### src/rtl/enemy_def_pkg.sv
// enemy_def: shared types, constants and helpers for the enemy scheduler
package enemy_def;
  typedef enum logic [1:0] {S_IDLE, S_RUN, S_OVER} sched_state_t;
  localparam logic [9:0] LFSR_SEED = 10'h1A5;
  localparam int SCORE_W = 16;
  function automatic logic [4:0] popcount(input logic [15:0] v);
    popcount = '0;
    for (int i = 0; i < 16; i++) popcount = popcount + 5'(v[i]);
  endfunction
endpackage

### src/rtl/enemy_scheduler_rr_free_pick.sv
// rr_free_pick: combinational round-robin first-free slot finder
//   alive  : per-slot alive flags (a clear bit is a free slot)
//   ptr    : slot index where the search starts
//   found  : some slot is free
//   idx    : first free slot at or after ptr, wrapping
//   onehot : one-hot of idx, zero when nothing is free
module rr_free_pick #(
  parameter int N  = 8,
  parameter int IW = $clog2(N)
) (
  input  logic [N-1:0]  alive,
  input  logic [IW-1:0] ptr,
  output logic          found,
  output logic [IW-1:0] idx,
  output logic [N-1:0]  onehot
);
  logic [IW:0] j;
  always_comb begin
    found = 1'b0;
    idx = '0;
    j = '0;
    for (int k = N - 1; k >= 0; k--) begin
      j = {1'b0, ptr} + (IW+1)'(k);
      j = j >= (IW+1)'(N) ? j - (IW+1)'(N) : j;
      found = found | !alive[j[IW-1:0]];
      idx = !alive[j[IW-1:0]] ? j[IW-1:0] : idx;
    end
    onehot = found ? N'(1) << idx : '0;
  end
endmodule

### src/rtl/upctr.sv
// upctr: wrapping up-counter 0..term, held at 0 by clr; wrap flags the terminal-count cycle
//   clk, reset : clock, synchronous active-high reset
//   clr        : hold count at 0
//   en         : advance count
//   term       : terminal count (inclusive)
//   wrap       : high in the cycle the count equals term while enabled
module upctr #(
  parameter int W = 4
) (
  input  logic         clk,
  input  logic         reset,
  input  logic         clr,
  input  logic         en,
  input  logic [W-1:0] term,
  output logic         wrap
);
  logic [W-1:0] cnt;
  assign wrap = en && cnt == term;
  always_ff @(posedge clk) begin
    if (reset || clr) cnt <= '0;
    else if (en) cnt <= wrap ? '0 : cnt + 1'b1;
  end
endmodule

### src/rtl/enemy_scheduler.sv
// enemy_scheduler: spawn timing/placement, move pulses, kill scoring and game-over detection
//   clk, reset : clock, synchronous active-high reset
//   start      : leaves S_IDLE
//   alive      : per-slot alive flags; killed: per-slot one-cycle kill flags
//   enemy_y    : per-slot centre y, slot i at [9i+8:9i]
//   spawn      : one-hot one-cycle spawn command; write_x_d: spawn x (held between spawns)
//   move       : one-cycle move-down pulse; game_over: high in S_OVER
//   score      : saturating kill count
//   level      : speed level, only with ENEMY_SPEEDUP_EN defined
module enemy_scheduler
  import enemy_def::*;
#(
  parameter int         N_ENEMIES   = 8,
  parameter int         SPAWN_TICKS = 50_000_000,
  parameter int         MOVE_TICKS  = 25_000_000,
  parameter logic [8:0] LOSE_Y      = 9'd440,
  parameter logic [9:0] X_MIN       = 10'd32,
  parameter logic [9:0] X_MAX       = 10'd607
) (
  input  logic                     clk,
  input  logic                     reset,
  input  logic                     start,
  input  logic [N_ENEMIES-1:0]     alive,
  input  logic [N_ENEMIES-1:0]     killed,
  input  logic [9*N_ENEMIES-1:0]   enemy_y,
  output logic [N_ENEMIES-1:0]     spawn,
  output logic [9:0]               write_x_d,
  output logic                     move,
  output logic                     game_over,
`ifdef ENEMY_SPEEDUP_EN
  output logic [1:0]               level,
`endif
  output logic [SCORE_W-1:0]       score
);
  localparam int IW = $clog2(N_ENEMIES);
  localparam int SW = $clog2(SPAWN_TICKS);
  localparam int MW = $clog2(MOVE_TICKS);
  localparam int PW = $clog2(N_ENEMIES + 1);
  sched_state_t state, state_n;
  logic [9:0] lfsr;
  logic pending, lose, run, issue, spawn_wrap, move_wrap, found;
  logic [IW-1:0] rr_ptr, idx;
  logic [N_ENEMIES-1:0] pick;
  logic [MW-1:0] move_term;
  logic [PW-1:0] kills;
  logic [SCORE_W:0] score_sum;
  assign run = state == S_RUN;
  assign game_over = state == S_OVER;
  assign kills = PW'(popcount(16'(killed)));
  assign score_sum = {1'b0, score} + (SCORE_W+1)'(kills);
  assign issue = run && pending && found && lfsr >= X_MIN && lfsr <= X_MAX;
  always_comb begin
    lose = 1'b0;
    for (int i = 0; i < N_ENEMIES; i++) lose = lose | (alive[i] && enemy_y[9*i +: 9] >= LOSE_Y);
    state_n = (state == S_IDLE && start) ? S_RUN : (run && lose) ? S_OVER : state;
  end
  rr_free_pick #(.N(N_ENEMIES), .IW(IW)) u_pick (
    .alive(alive), .ptr(rr_ptr), .found(found), .idx(idx), .onehot(pick)
  );
  upctr #(.W(SW)) u_spawn_ctr (
    .clk(clk), .reset(reset), .clr(!run), .en(run), .term(SW'(SPAWN_TICKS - 1)), .wrap(spawn_wrap)
  );
  upctr #(.W(MW)) u_move_ctr (
    .clk(clk), .reset(reset), .clr(!run), .en(run), .term(move_term), .wrap(move_wrap)
  );
`ifdef ENEMY_SPEEDUP_EN
  // lvl_eff only follows level at a wrap so the running count never skips past a shrunk terminal
  logic [1:0] lvl_eff;
  logic [3:0] kill_acc;
  logic [4:0] kill_sum;
  assign kill_sum = {1'b0, kill_acc} + 5'(kills);
  assign move_term = MW'((MOVE_TICKS >> lvl_eff) - 1);
  always_ff @(posedge clk) begin
    if (reset) begin
      lvl_eff <= '0;
      kill_acc <= '0;
      level <= '0;
    end else begin
      if (move_wrap) lvl_eff <= level;
      if (run) kill_acc <= kill_sum[3:0];
      if (run && kill_sum[4] && level != 2'd3) level <= level + 1'b1;
    end
  end
`else
  assign move_term = MW'(MOVE_TICKS - 1);
`endif
  always_ff @(posedge clk) begin
    state <= reset ? S_IDLE : state_n;
  end
  // spawn/move are suppressed in the losing cycle so nothing leaks into S_OVER
  always_ff @(posedge clk) begin
    if (reset) begin
      lfsr <= LFSR_SEED;
      pending <= 1'b0;
      rr_ptr <= '0;
      spawn <= '0;
      write_x_d <= '0;
      move <= 1'b0;
      score <= '0;
    end else begin
      lfsr <= {lfsr[8:0], lfsr[9] ^ lfsr[6]};
      pending <= run && (spawn_wrap || (pending && !issue));
      spawn <= (issue && !lose) ? pick : '0;
      move <= move_wrap && !lose;
      if (issue) write_x_d <= lfsr;
      if (issue) rr_ptr <= idx == IW'(N_ENEMIES - 1) ? '0 : idx + 1'b1;
      if (run) score <= score_sum[SCORE_W] ? '1 : score_sum[SCORE_W-1:0];
    end
  end
endmodule

### config.mk
export PLATFORM = ihp-sg13g2
export DESIGN_NAME = enemy_scheduler
export DESIGN_NICKNAME = d
export VERILOG_FILES = /design/src/rtl/enemy_def_pkg.sv /design/src/rtl/enemy_scheduler_rr_free_pick.sv /design/src/rtl/upctr.sv /design/src/rtl/enemy_scheduler.sv
export SDC_FILE = /design/constraint.sdc
export NUM_CORES = 1
export LEC_CHECK = 0
export ABC_AREA = 1
export BUFFER_PORTS_ARGS = -buffer_cell sg13g2_buf_2
export CORE_ASPECT_RATIO = 1.2
export CORE_UTILIZATION = 40
export CTS_CLUSTER_DIAMETER = 30
export DETAILED_ROUTE_END_ITERATION = 16
export PLACE_DENSITY = 0.62
export SYNTH_ARGS = -nofsm -noshare
export SYNTH_HDL_FRONTEND = slang
export SYNTH_SLANG_ARGS = --single-unit
### constraint.sdc
create_clock -name clk -period 2.4 [get_ports clk]
set_clock_uncertainty 0.1 [all_clocks]
set_input_delay 0.24 -clock clk [delete_from_list [all_inputs] [get_ports clk]]
set_output_delay 0.24 -clock clk [all_outputs]
set_load 0.05 [all_outputs]
==> results.json, run 1 <==
{
  "place_area_sq_um": 11710,
  "clkPwrFrac": 0.366,
  "ant_nets": 0,
  "finalSetupTns_ps": 0,
  "port_buffers": 102,
  "synth_seq_cells": 102,
  "synth.most_common_cell": "dfrbpq_1",
  "cts_tree": "done",
  "drive_gt1_frac": 0.1939,
  "leakage_nw": 782.3,
  "first_iter_violations": 164,
  "vdd_ir_drop_max_mv": 4.860,
  "fill_cells": 1470,
  "power_frac_comb": 0.067,
  "grt_max_degree": 17,
  "die_w_um": 179.0,
  "fp.dieArea_sq_um": 37180,
  "cpPeakStageDelay_ps": 190,
  "ys_types": 32,
  "yosys.area.top_type": "dfrbpq_1",
  "worst-setup-path-type": "flip-flop to flip-flop",
  "cts_buffer_depth": 2,
  "cp.required_ps": 2470,
  "worstHoldPathType": "input pin to flip-flop",
  "start_util": 0.4075,
  "period_minus_slack_ps": 2270,
  "p_int_mw": 3.445,
  "viasPerCell": 5.088,
  "cp_common_cell": "nand2_2",
  "clockRootBuffer": "buf_8",
  "cts-buffers-inserted": 17,
  "p_per_area_nw_per_um2": 326.8,
  "synthTopCellsByArea": "dfrbpq_1 (50%), nand2_1 (6.0%), nor2_1 (5.6%)",
  "clk_pin_slew_ps": 30,
  "yosys_warnings": 1,
  "seq_area_frac_synth": 0.5023,
  "wire_per_inst_um": 18.18,
  "ios": 127,
  "gp_congestion": 0.4775,
  "netlist_instances": 688,
  "wl_mm": 17.16,
  "endpoint_kind": "flip-flop",
  "die_h_um": 207.8,
  "vias": 4803,
  "first_pass_iters": 4,
  "p_sw_frac": 0.1647,
  "drv_slew": 0,
  "nets": 1027,
  "hold_violations": 0,
  "p_seq_frac": 0.567,
  "cts_max_level": 4,
  "rsz0062_at_grt": "true",
  "crit_slowest_cell": "dfrbpq_1",
  "setup_viol": 0,
  "fin_area_sq_um": 12630,
  "wl_metal2_mm": 9.435,
  "area_growth_pct": 26.92,
  "finalPower_mw": 4.126,
  "drc_errors": 0,
  "cp_max_fo": 3,
  "first_global_vias": 4948,
  "violations": "max-fanout violations",
  "track_usage": 0.06264,
  "core_sq_um": 24410,
  "grt_first_pass_wirelength_mm": 27.56,
  "tightest_slew_ps": 246.9,
  "fin_crit_sh": 0.9460,
  "insertion_delay_ps": 300,
  "post-route-util": 0.5172,
  "ys_top_cells_by_count": "dfrbpq_1 (102), inv_1 (94), nand2_1 (82)",
  "max_freq_mhz": 440.5,
  "numClockSinks": 102,
  "worst_ep_arrival_time_ps": 2340,
  "grt_remaining_overflow": 0,
  "status": "complete, but fails checks",
  "switchingPower_mw": 0.6795,
  "antenna_found_initial": 0,
  "mappedNetlistArea_sq_um": 9948,
  "n_tap_cell": 0,
  "yosys.area.top_type_share": 0.5023,
  "synthFlopType": "dfrbpq_1",
  "dp_hpwl_mm": 13.76,
  "metal4WireLength_um": 218,
  "num_antenna_cells": 0,
  "cp-start-kind": "flip-flop",
  "max-cap-violations": 0,
  "drv_fanout": 1,
  "rows": 45,
  "wl_metal3_mm": 7.502,
  "synth.avg_cell_area_sq_um": 14.46,
  "max-slew-margin-rel": 0.9016,
  "hold_slack_ps": 48.76
}
per-stage QoR:
stage / setup WS [ps] / instances
3_5_place_dp: -0.8729 / 905
5_1_grt: -64.38 / 944
6_report: 129.6 / 944
2_1_floorplan: 284.8 / 789
3_3_place_gp: 52.12 / 905
4_1_cts: 10.74 / 932
critical path, delay by kind of cell, from the launching register on:
kind	cells	cell delay (ps)
buf+inv	2	60
simple gates	24	1650
flops	1	190
compound gates	2	140
area by class of cell:
cell class	count	area, sq um	share of cell area
repair buffers	145	1250	0.09901
clock buffers	17	749.3	0.05935
multi-input cells	464	4240	0.3358
clock inverters	10	54.43	0.004311
tie cells	102	740.3	0.05863
inverters	104	591.5	0.04685
flip-flops and latches	102	5000	0.3960
logic make-up (layout without fill, tap and decap cells):
| family | after synthesis | after routing | share of synthesized area |
|---|---|---|---|
| buf+inv | 121 | 276 | 0.07295 |
| xor+xnor | 17 | 17 | 0.02480 |
| other cells | 1 | 102 | 0.0007295 |
| compound gates | 104 | 104 | 0.09720 |
| simple gates | 343 | 343 | 0.3020 |
| flops | 102 | 102 | 0.5023 |
power groups by stage:
stage	combinational (mW)	sequential [mW]	clock, mW
global route	0.316	2.34	1.60
global placement	0.270	2.36	0
detailed placement	0.274	2.36	0
CTS	0.275	2.34	1.55
finish	0.276	2.34	1.51
floorplan	0.167	2.37	0
worst paths after layout:
kind	from	endpoint	slack [ps]	depth (start not counted)
worst max register to register	u_move_ctr.cnt[1]	u_move_ctr.cnt[24]	130	28
worst min register to register	u_move_ctr.cnt[0]	u_move_ctr.cnt[0]	160	1
worst min-delay path	start	state[0]	50	3
worst max-delay path	u_move_ctr.cnt[1]	u_move_ctr.cnt[24]	130	28
layout by cell type (no fill, tap or decap), types with 13 or more instances in the layout:
cell and instances:
nand2_2 27, nor3_1 47, xnor2_1 13, buf_1 39
o21ai_1 45, nand4_1 16, nor2b_1 18, nor2_1 76
buf_16 16, inv_1 104, tiehi 102, dfrbpq_1 100
nand2b_1 19, a21oi_1 53, nand3_1 22, buf_2 105
nand2_1 81
state kept, by name, indices dropped and copies added, names as in the netlist:
name,cells
write_x_d,10
state,2
score,16
pending,1
lfsr,10
u_spawn_ctr.cnt,26
spawn,8
rr_ptr,3
move,1
u_move_ctr.cnt,25
layer usage:
layer | vias to the layer above | share of wire | track usage
Metal1 | 2712 | - | -
Metal4 | 2 | 0.013 | 0
Metal3 | 53 | 0.44 | 0.1016
Metal5 | - | 0.00017 | 0
Metal2 | 2036 | 0.55 | 0.1540
what timing repair did:
action / 4_1_cts / 5_1_grt
setup buffers: 0 / 12
resized for setup: 0 / 8
setup endpoints to repair: 0 / 7
hold endpoints to repair: 0 / 0
hold buffers: 0 / 0
Power figures use the tool's default switching activity.
==> run 2: changes to the inputs <==
- ABC_AREA: 1 -> unset
- PLACE_DENSITY: 0.62 -> 0.61
==> results.json, run 2 <==
{
  "finalPower_mw": 4.171,
  "grt_first_pass_wirelength_mm": 31.00,
  "ios": 127,
  "status": "complete, but fails checks",
  "largest-register": "u_spawn_ctr.cnt",
  "reg2reg_from": "rr_ptr[1]",
  "setup_viol": 0,
  "fin_crit_sh": 0.8577,
  "rsz0062_at_grt": "false",
  "yosys.area.top_type": "dfrbpq_1",
  "antenna_found_initial": 0,
  "yosys.area.top_type_share": 0.4382,
  "cp.required_ps": 2470,
  "wl_mm": 19.10,
  "mappedNetlistArea_sq_um": 11400,
  "synth.avg_cell_area_sq_um": 16.34,
  "post-route-util": 0.4908,
  "drv_fanout": 1,
  "max_freq_mhz": 485.8,
  "finalSetupTns_ps": 0,
  "drive_gt1_frac": 0.1438,
  "final_common_cell": "buf_2",
  "largest_register_ffs": 26,
  "cts_max_level": 4,
  "max-cap-violations": 0,
  "layout_common_cells": "buf_2 (104), dfrbpq_1 (102), tiehi (102)",
  "leakage_nw": 942.1,
  "cp_max_fo": 8,
  "violations": "max-fanout violations",
  "synth_seq_cells": 102,
  "worst-setup-path-type": "flip-flop to flip-flop",
  "setup_ws_ps": 341.4,
  "min_from": "start",
  "first_iter_violations": 146,
  "port_buffers": 102,
  "p_per_area_nw_per_um2": 304.9,
  "seq_area_frac_synth": 0.4382,
  "clk_pin_slew_ps": 30,
  "synthTopCellsByArea": "dfrbpq_1 (44%), nor2_1 (5.1%), xnor2_1 (5.0%)",
  "wire_per_inst_um": 20.65,
  "die_h_um": 220.0,
  "grt_max_degree": 17,
  "area_growth_pct": 19.94,
  "num_antenna_cells": 0,
  "max-slew-margin-rel": 0.8653,
  "fin_area_sq_um": 13680,
  "ff2ff_path_depth": 9,
  "gp_congestion": 0.4636,
  "die_w_um": 189.1,
  "cts-buffers-inserted": 17,
  "core_sq_um": 27870,
  "first_pass_iters": 4,
  "vdd_ir_drop_max_mv": 7.505,
  "cts_resized": 0,
  "rows": 48,
  "viasPerCell": 5.429,
  "ys_top_cells_by_count": "dfrbpq_1 (102), nor2_1 (80), nand2_1 (56)",
  "grt_remaining_overflow": 0,
  "r2r-end": "write_x_d[2]",
  "clockRootBuffer": "buf_8",
  "drv_slew": 0,
  "dp_slack_ps": 322.8,
  "tightest_slew_ps": 337.7,
  "start_util": 0.4092,
  "ant_nets": 0,
  "insertion_delay_ps": 300,
  "yosys_warnings": 1,
  "nets": 1008,
  "synthFlopType": "dfrbpq_1",
  "endpoint_kind": "flip-flop",
  "first_global_vias": 5152,
  "cts_tree": "done",
  "worst_ep_arrival_time_ps": 2130,
  "drc_errors": 0,
  "synth.most_common_cell": "dfrbpq_1",
  "period_minus_slack_ps": 2059,
  "numClockSinks": 102,
  "dp_hpwl_mm": 15.16,
  "netlist_instances": 698,
  "cts_setup_buffers": 0,
  "reg_top3": "u_spawn_ctr.cnt: 26 flops, u_move_ctr.cnt: 25 flops, score: 16 flops",
  "worstHoldPathCells": 4,
  "hold_buffers": 1,
  "track_usage": 0.06253,
  "reg2reg_slack_ps": 340,
  "place_area_sq_um": 12860,
  "cp-start-kind": "flip-flop",
  "ys_types": 40,
  "worstHoldPathType": "input pin to flip-flop",
  "hold_path_end": "state[0]",
  "n_tap_cell": 0,
  "fp.dieArea_sq_um": 41600,
  "cts_buffer_depth": 2,
  "hold_violations": 0,
  "vias": 5022
}
[run 2: cell count changes in the layout (fill, tap and decap cells not counted), moves of 12 or more]
cell	delta
inv_1	-65
nor3_1	-32
xor2_1	+28
nand2_2	-26
xnor2_1	+26
nand2_1	-25
mux2_1	+24
o21ai_1	-20
nand4_1	+16
a21oi_1	-15
nand3_1	+13
and2_1	+12
mux4_1	+12
[run 2: critical path, stage by stage (launching register included)]
cell and delay (ps):
dfrbpq_1 290, buf_2 220, mux4_1 330, nand4_1 90
nor2_1 70, nor4_1 260, buf_1 210, buf_1 190
nand2_1 90, a21oi_1 80
[run 2: metal layers]
layer   part of all wire  up-vias  wire length (um)  GRT usage
Metal5                 0        -                 0          0
Metal2              0.60     2158             11380     0.1679
Metal1                 -     2832                 -          -
Metal4            0.0078        0               149          0
Metal3              0.40       32              7571    0.09130
[run 2: worst max path at each step]
stage	cells past startpoint	slack, ps	from	endpoint
2_1_floorplan	12	550	u_move_ctr.cnt[0]	u_move_ctr.cnt[24]
3_3_place_gp	10	330	killed[0]	score[5]
3_5_place_dp	11	320	killed[0]	score[12]
4_1_cts	9	340	rr_ptr[1]	write_x_d[2]
5_1_grt	9	190	rr_ptr[1]	write_x_d[2]
6_report	9	340	rr_ptr[1]	write_x_d[2]
[run 2: final cells by class]
cell class	count	area, sq um
clock inverters	10	54.43
tie cells	102	740.3
repair buffers	148	1272
inverters	29	157.9
fillers	1683	14190
multi-input cells	517	5706
clock buffers	17	749.3
flip-flops and latches	102	4997
[run 2: per-stage QoR]
step / hold slack [ps] / std cells
CTS: 107.7 / 925
detailed placement: 166.8 / 897
global placement: 165.2 / 897
finish: 124.6 / 925
global route: 135.3 / 925
floorplan: 156.9 / 799
[run 2: logic make-up (layout without fill, tap and decap cells)]
group | Yosys count | after routing | share of synthesized area
buffers and inverters | 78 | 204 | 0.06078
AOI/OAI and AO/OA | 83 | 83 | 0.07221
and+or+nand+nor | 327 | 327 | 0.2595
xor gates and xnor gates | 71 | 71 | 0.09038
muxes | 36 | 36 | 0.07828
DFF | 102 | 102 | 0.4382
other | 1 | 102 | 0.0006365
[run 2: report_power, final]
part / switching, mW / internal (mW) / total, mW
Clock: 0.501 / 1.01 / 1.51
Combinational: 0.175 / 0.138 / 0.313
Sequential: 0.0188 / 2.33 / 2.35
Total: 0.695 / 3.48 / 4.17
==> run 3: changes to the inputs <==
- REMOVE_ABC_BUFFERS: unset -> 1
==> results.json, run 3 (synthesized netlist as in run 2, its figures left out) <==
{
  "largest_register_ffs": 26,
  "cts_setup_buffers": 0,
  "cpPeakStageDelay_ps": 320,
  "cts_tree": "done",
  "worstHoldPathCells": 4,
  "grt_remaining_overflow": 0,
  "cts_resized": 0,
  "hold_buffers": 0,
  "wl_mm": 19.20,
  "period_minus_slack_ps": 2017,
  "finalSetupTns_ps": 0,
  "port_buffers": 102,
  "viasPerCell": 5.436,
  "fin_crit_sh": 0.8403,
  "die_w_um": 189.1,
  "finalPower_mw": 4.173,
  "wl_metal2_mm": 11.14,
  "cp-start-kind": "flip-flop",
  "place_area_sq_um": 12870,
  "crit_chain": "buf_1 > buf_1 > mux2_1 > mux2_1 > nand4_1 > nor2_1 > nor4_1 > buf_1 > buf_1 > nand2_1 > a21oi_1",
  "cp_common_cell": "buf_1",
  "ios": 127,
  "insertion_delay_ps": 290,
  "r2r-end": "write_x_d[9]",
  "largest-register": "u_spawn_ctr.cnt",
  "grt_first_pass_wirelength_mm": 31.62,
  "finalNonFillerCells": 927,
  "setup_ws_ps": 383.3,
  "crit_slowest_cell": "nor4_1",
  "drive_gt1_frac": 0.1446,
  "clk_pin_slew_ps": 30,
  "wire_per_inst_um": 20.72,
  "p_per_area_nw_per_um2": 304.7,
  "ff2ff_path_depth": 11,
  "ant_nets": 0,
  "core_sq_um": 27870,
  "cts_buffer_depth": 2,
  "gp_congestion": 0.4577,
  "worst-path-buf-inv": 4,
  "metal4WireLength_um": 312,
  "min_from": "start",
  "worstHoldPathType": "input pin to flip-flop",
  "cts_max_level": 4,
  "reg2reg_from": "rr_ptr[1]",
  "reg_top3": "u_spawn_ctr.cnt: 26 flops, u_move_ctr.cnt: 25 flops, score: 16 flops",
  "worst-setup-path-type": "flip-flop to flip-flop",
  "endpoint_kind": "flip-flop",
  "reg2reg_slack_ps": 380,
  "drc_errors": 0,
  "num_antenna_cells": 0,
  "wl_metal3_mm": 7.754,
  "vias": 5039,
  "numClockSinks": 102,
  "worst_ep_arrival_time_ps": 2080,
  "hold_path_end": "state[0]",
  "start_util": 0.4092,
  "max-slew-margin-rel": 0.8477,
  "setup_viol": 0,
  "first_global_vias": 5229,
  "fin_area_sq_um": 13690,
  "area_growth_pct": 20.08,
  "drv_fanout": 1,
  "tightest_slew_ps": 381.9,
  "track_usage": 0.06322,
  "die_h_um": 220.0,
  "first_pass_iters": 4,
  "final_common_cell": "buf_2",
  "clockRootBuffer": "buf_8",
  "vdd_ir_drop_max_mv": 6.242,
  "hold_violations": 0,
  "drv_slew": 0,
  "first_iter_violations": 164,
  "antenna_found_initial": 0,
  "grt_max_degree": 17,
  "max-cap-violations": 0,
  "layout_common_cells": "buf_2 (105), dfrbpq_1 (102), tiehi (102)",
  "status": "complete, but fails checks",
  "leakage_nw": 942.0,
  "cts-buffers-inserted": 17,
  "dp_slack_ps": 244.6,
  "max_freq_mhz": 495.9,
  "place_inst": 899,
  "hold_slack_ps": 129.9,
  "n_tap_cell": 0,
  "rows": 48,
  "nets": 1010,
  "fp.dieArea_sq_um": 41600,
  "violations": "max-fanout violations",
  "rsz0062_at_grt": "false",
  "cp.required_ps": 2460,
  "post-route-util": 0.4913,
  "maxUsedRoutingLayer": "Metal4",
  "cp_max_fo": 7,
  "cp_top_family": "buffers and inverters",
  "dp_hpwl_mm": 15.10
}
==> run 3: power breakdown <==
part / switching, mW / total (mW) / internal (mW)
combinational: 0.178 / 0.317 / 0.139
clock: 0.500 / 1.51 / 1.01
sequential: 0.0183 / 2.35 / 2.33
total: 0.697 / 4.17 / 3.48
==> run 3: worst max path at each step <==
stage,endpoint,start,cells past startpoint
6_report,write_x_d[9],rr_ptr[1],11
3_5_place_dp,score[14],killed[0],11
4_1_cts,write_x_d[9],rr_ptr[1],11
5_1_grt,write_x_d[1],rr_ptr[1],11
2_1_floorplan,spawn[4],rr_ptr[1],8
3_3_place_gp,score[14],killed[0],11
==> run 3: area by class of cell <==
cell class / count / area, sq um
Inverter: 29 / 157.9
Fill cell: 1660 / 14180
Clock inverter: 10 / 54.43
Timing Repair Buffer: 150 / 1288
Clock buffer: 17 / 749.3
Multi-Input combinational cell: 517 / 5706
Tie cell: 102 / 740.3
Sequential cell: 102 / 4997
==> run 3: worst min-delay path, delay by kind of cell <==
kind / cells / cell delay (ps)
buf+inv: 1 / 60
compound gates: 2 / 120
simple gates: 1 / 70
==> run 3: layer usage <==
layer	vias up	track usage
Metal2	2159	0.1690
Metal5	-	0
Metal3	50	0.09204
Metal4	0	0.0009734
Metal1	2830	-
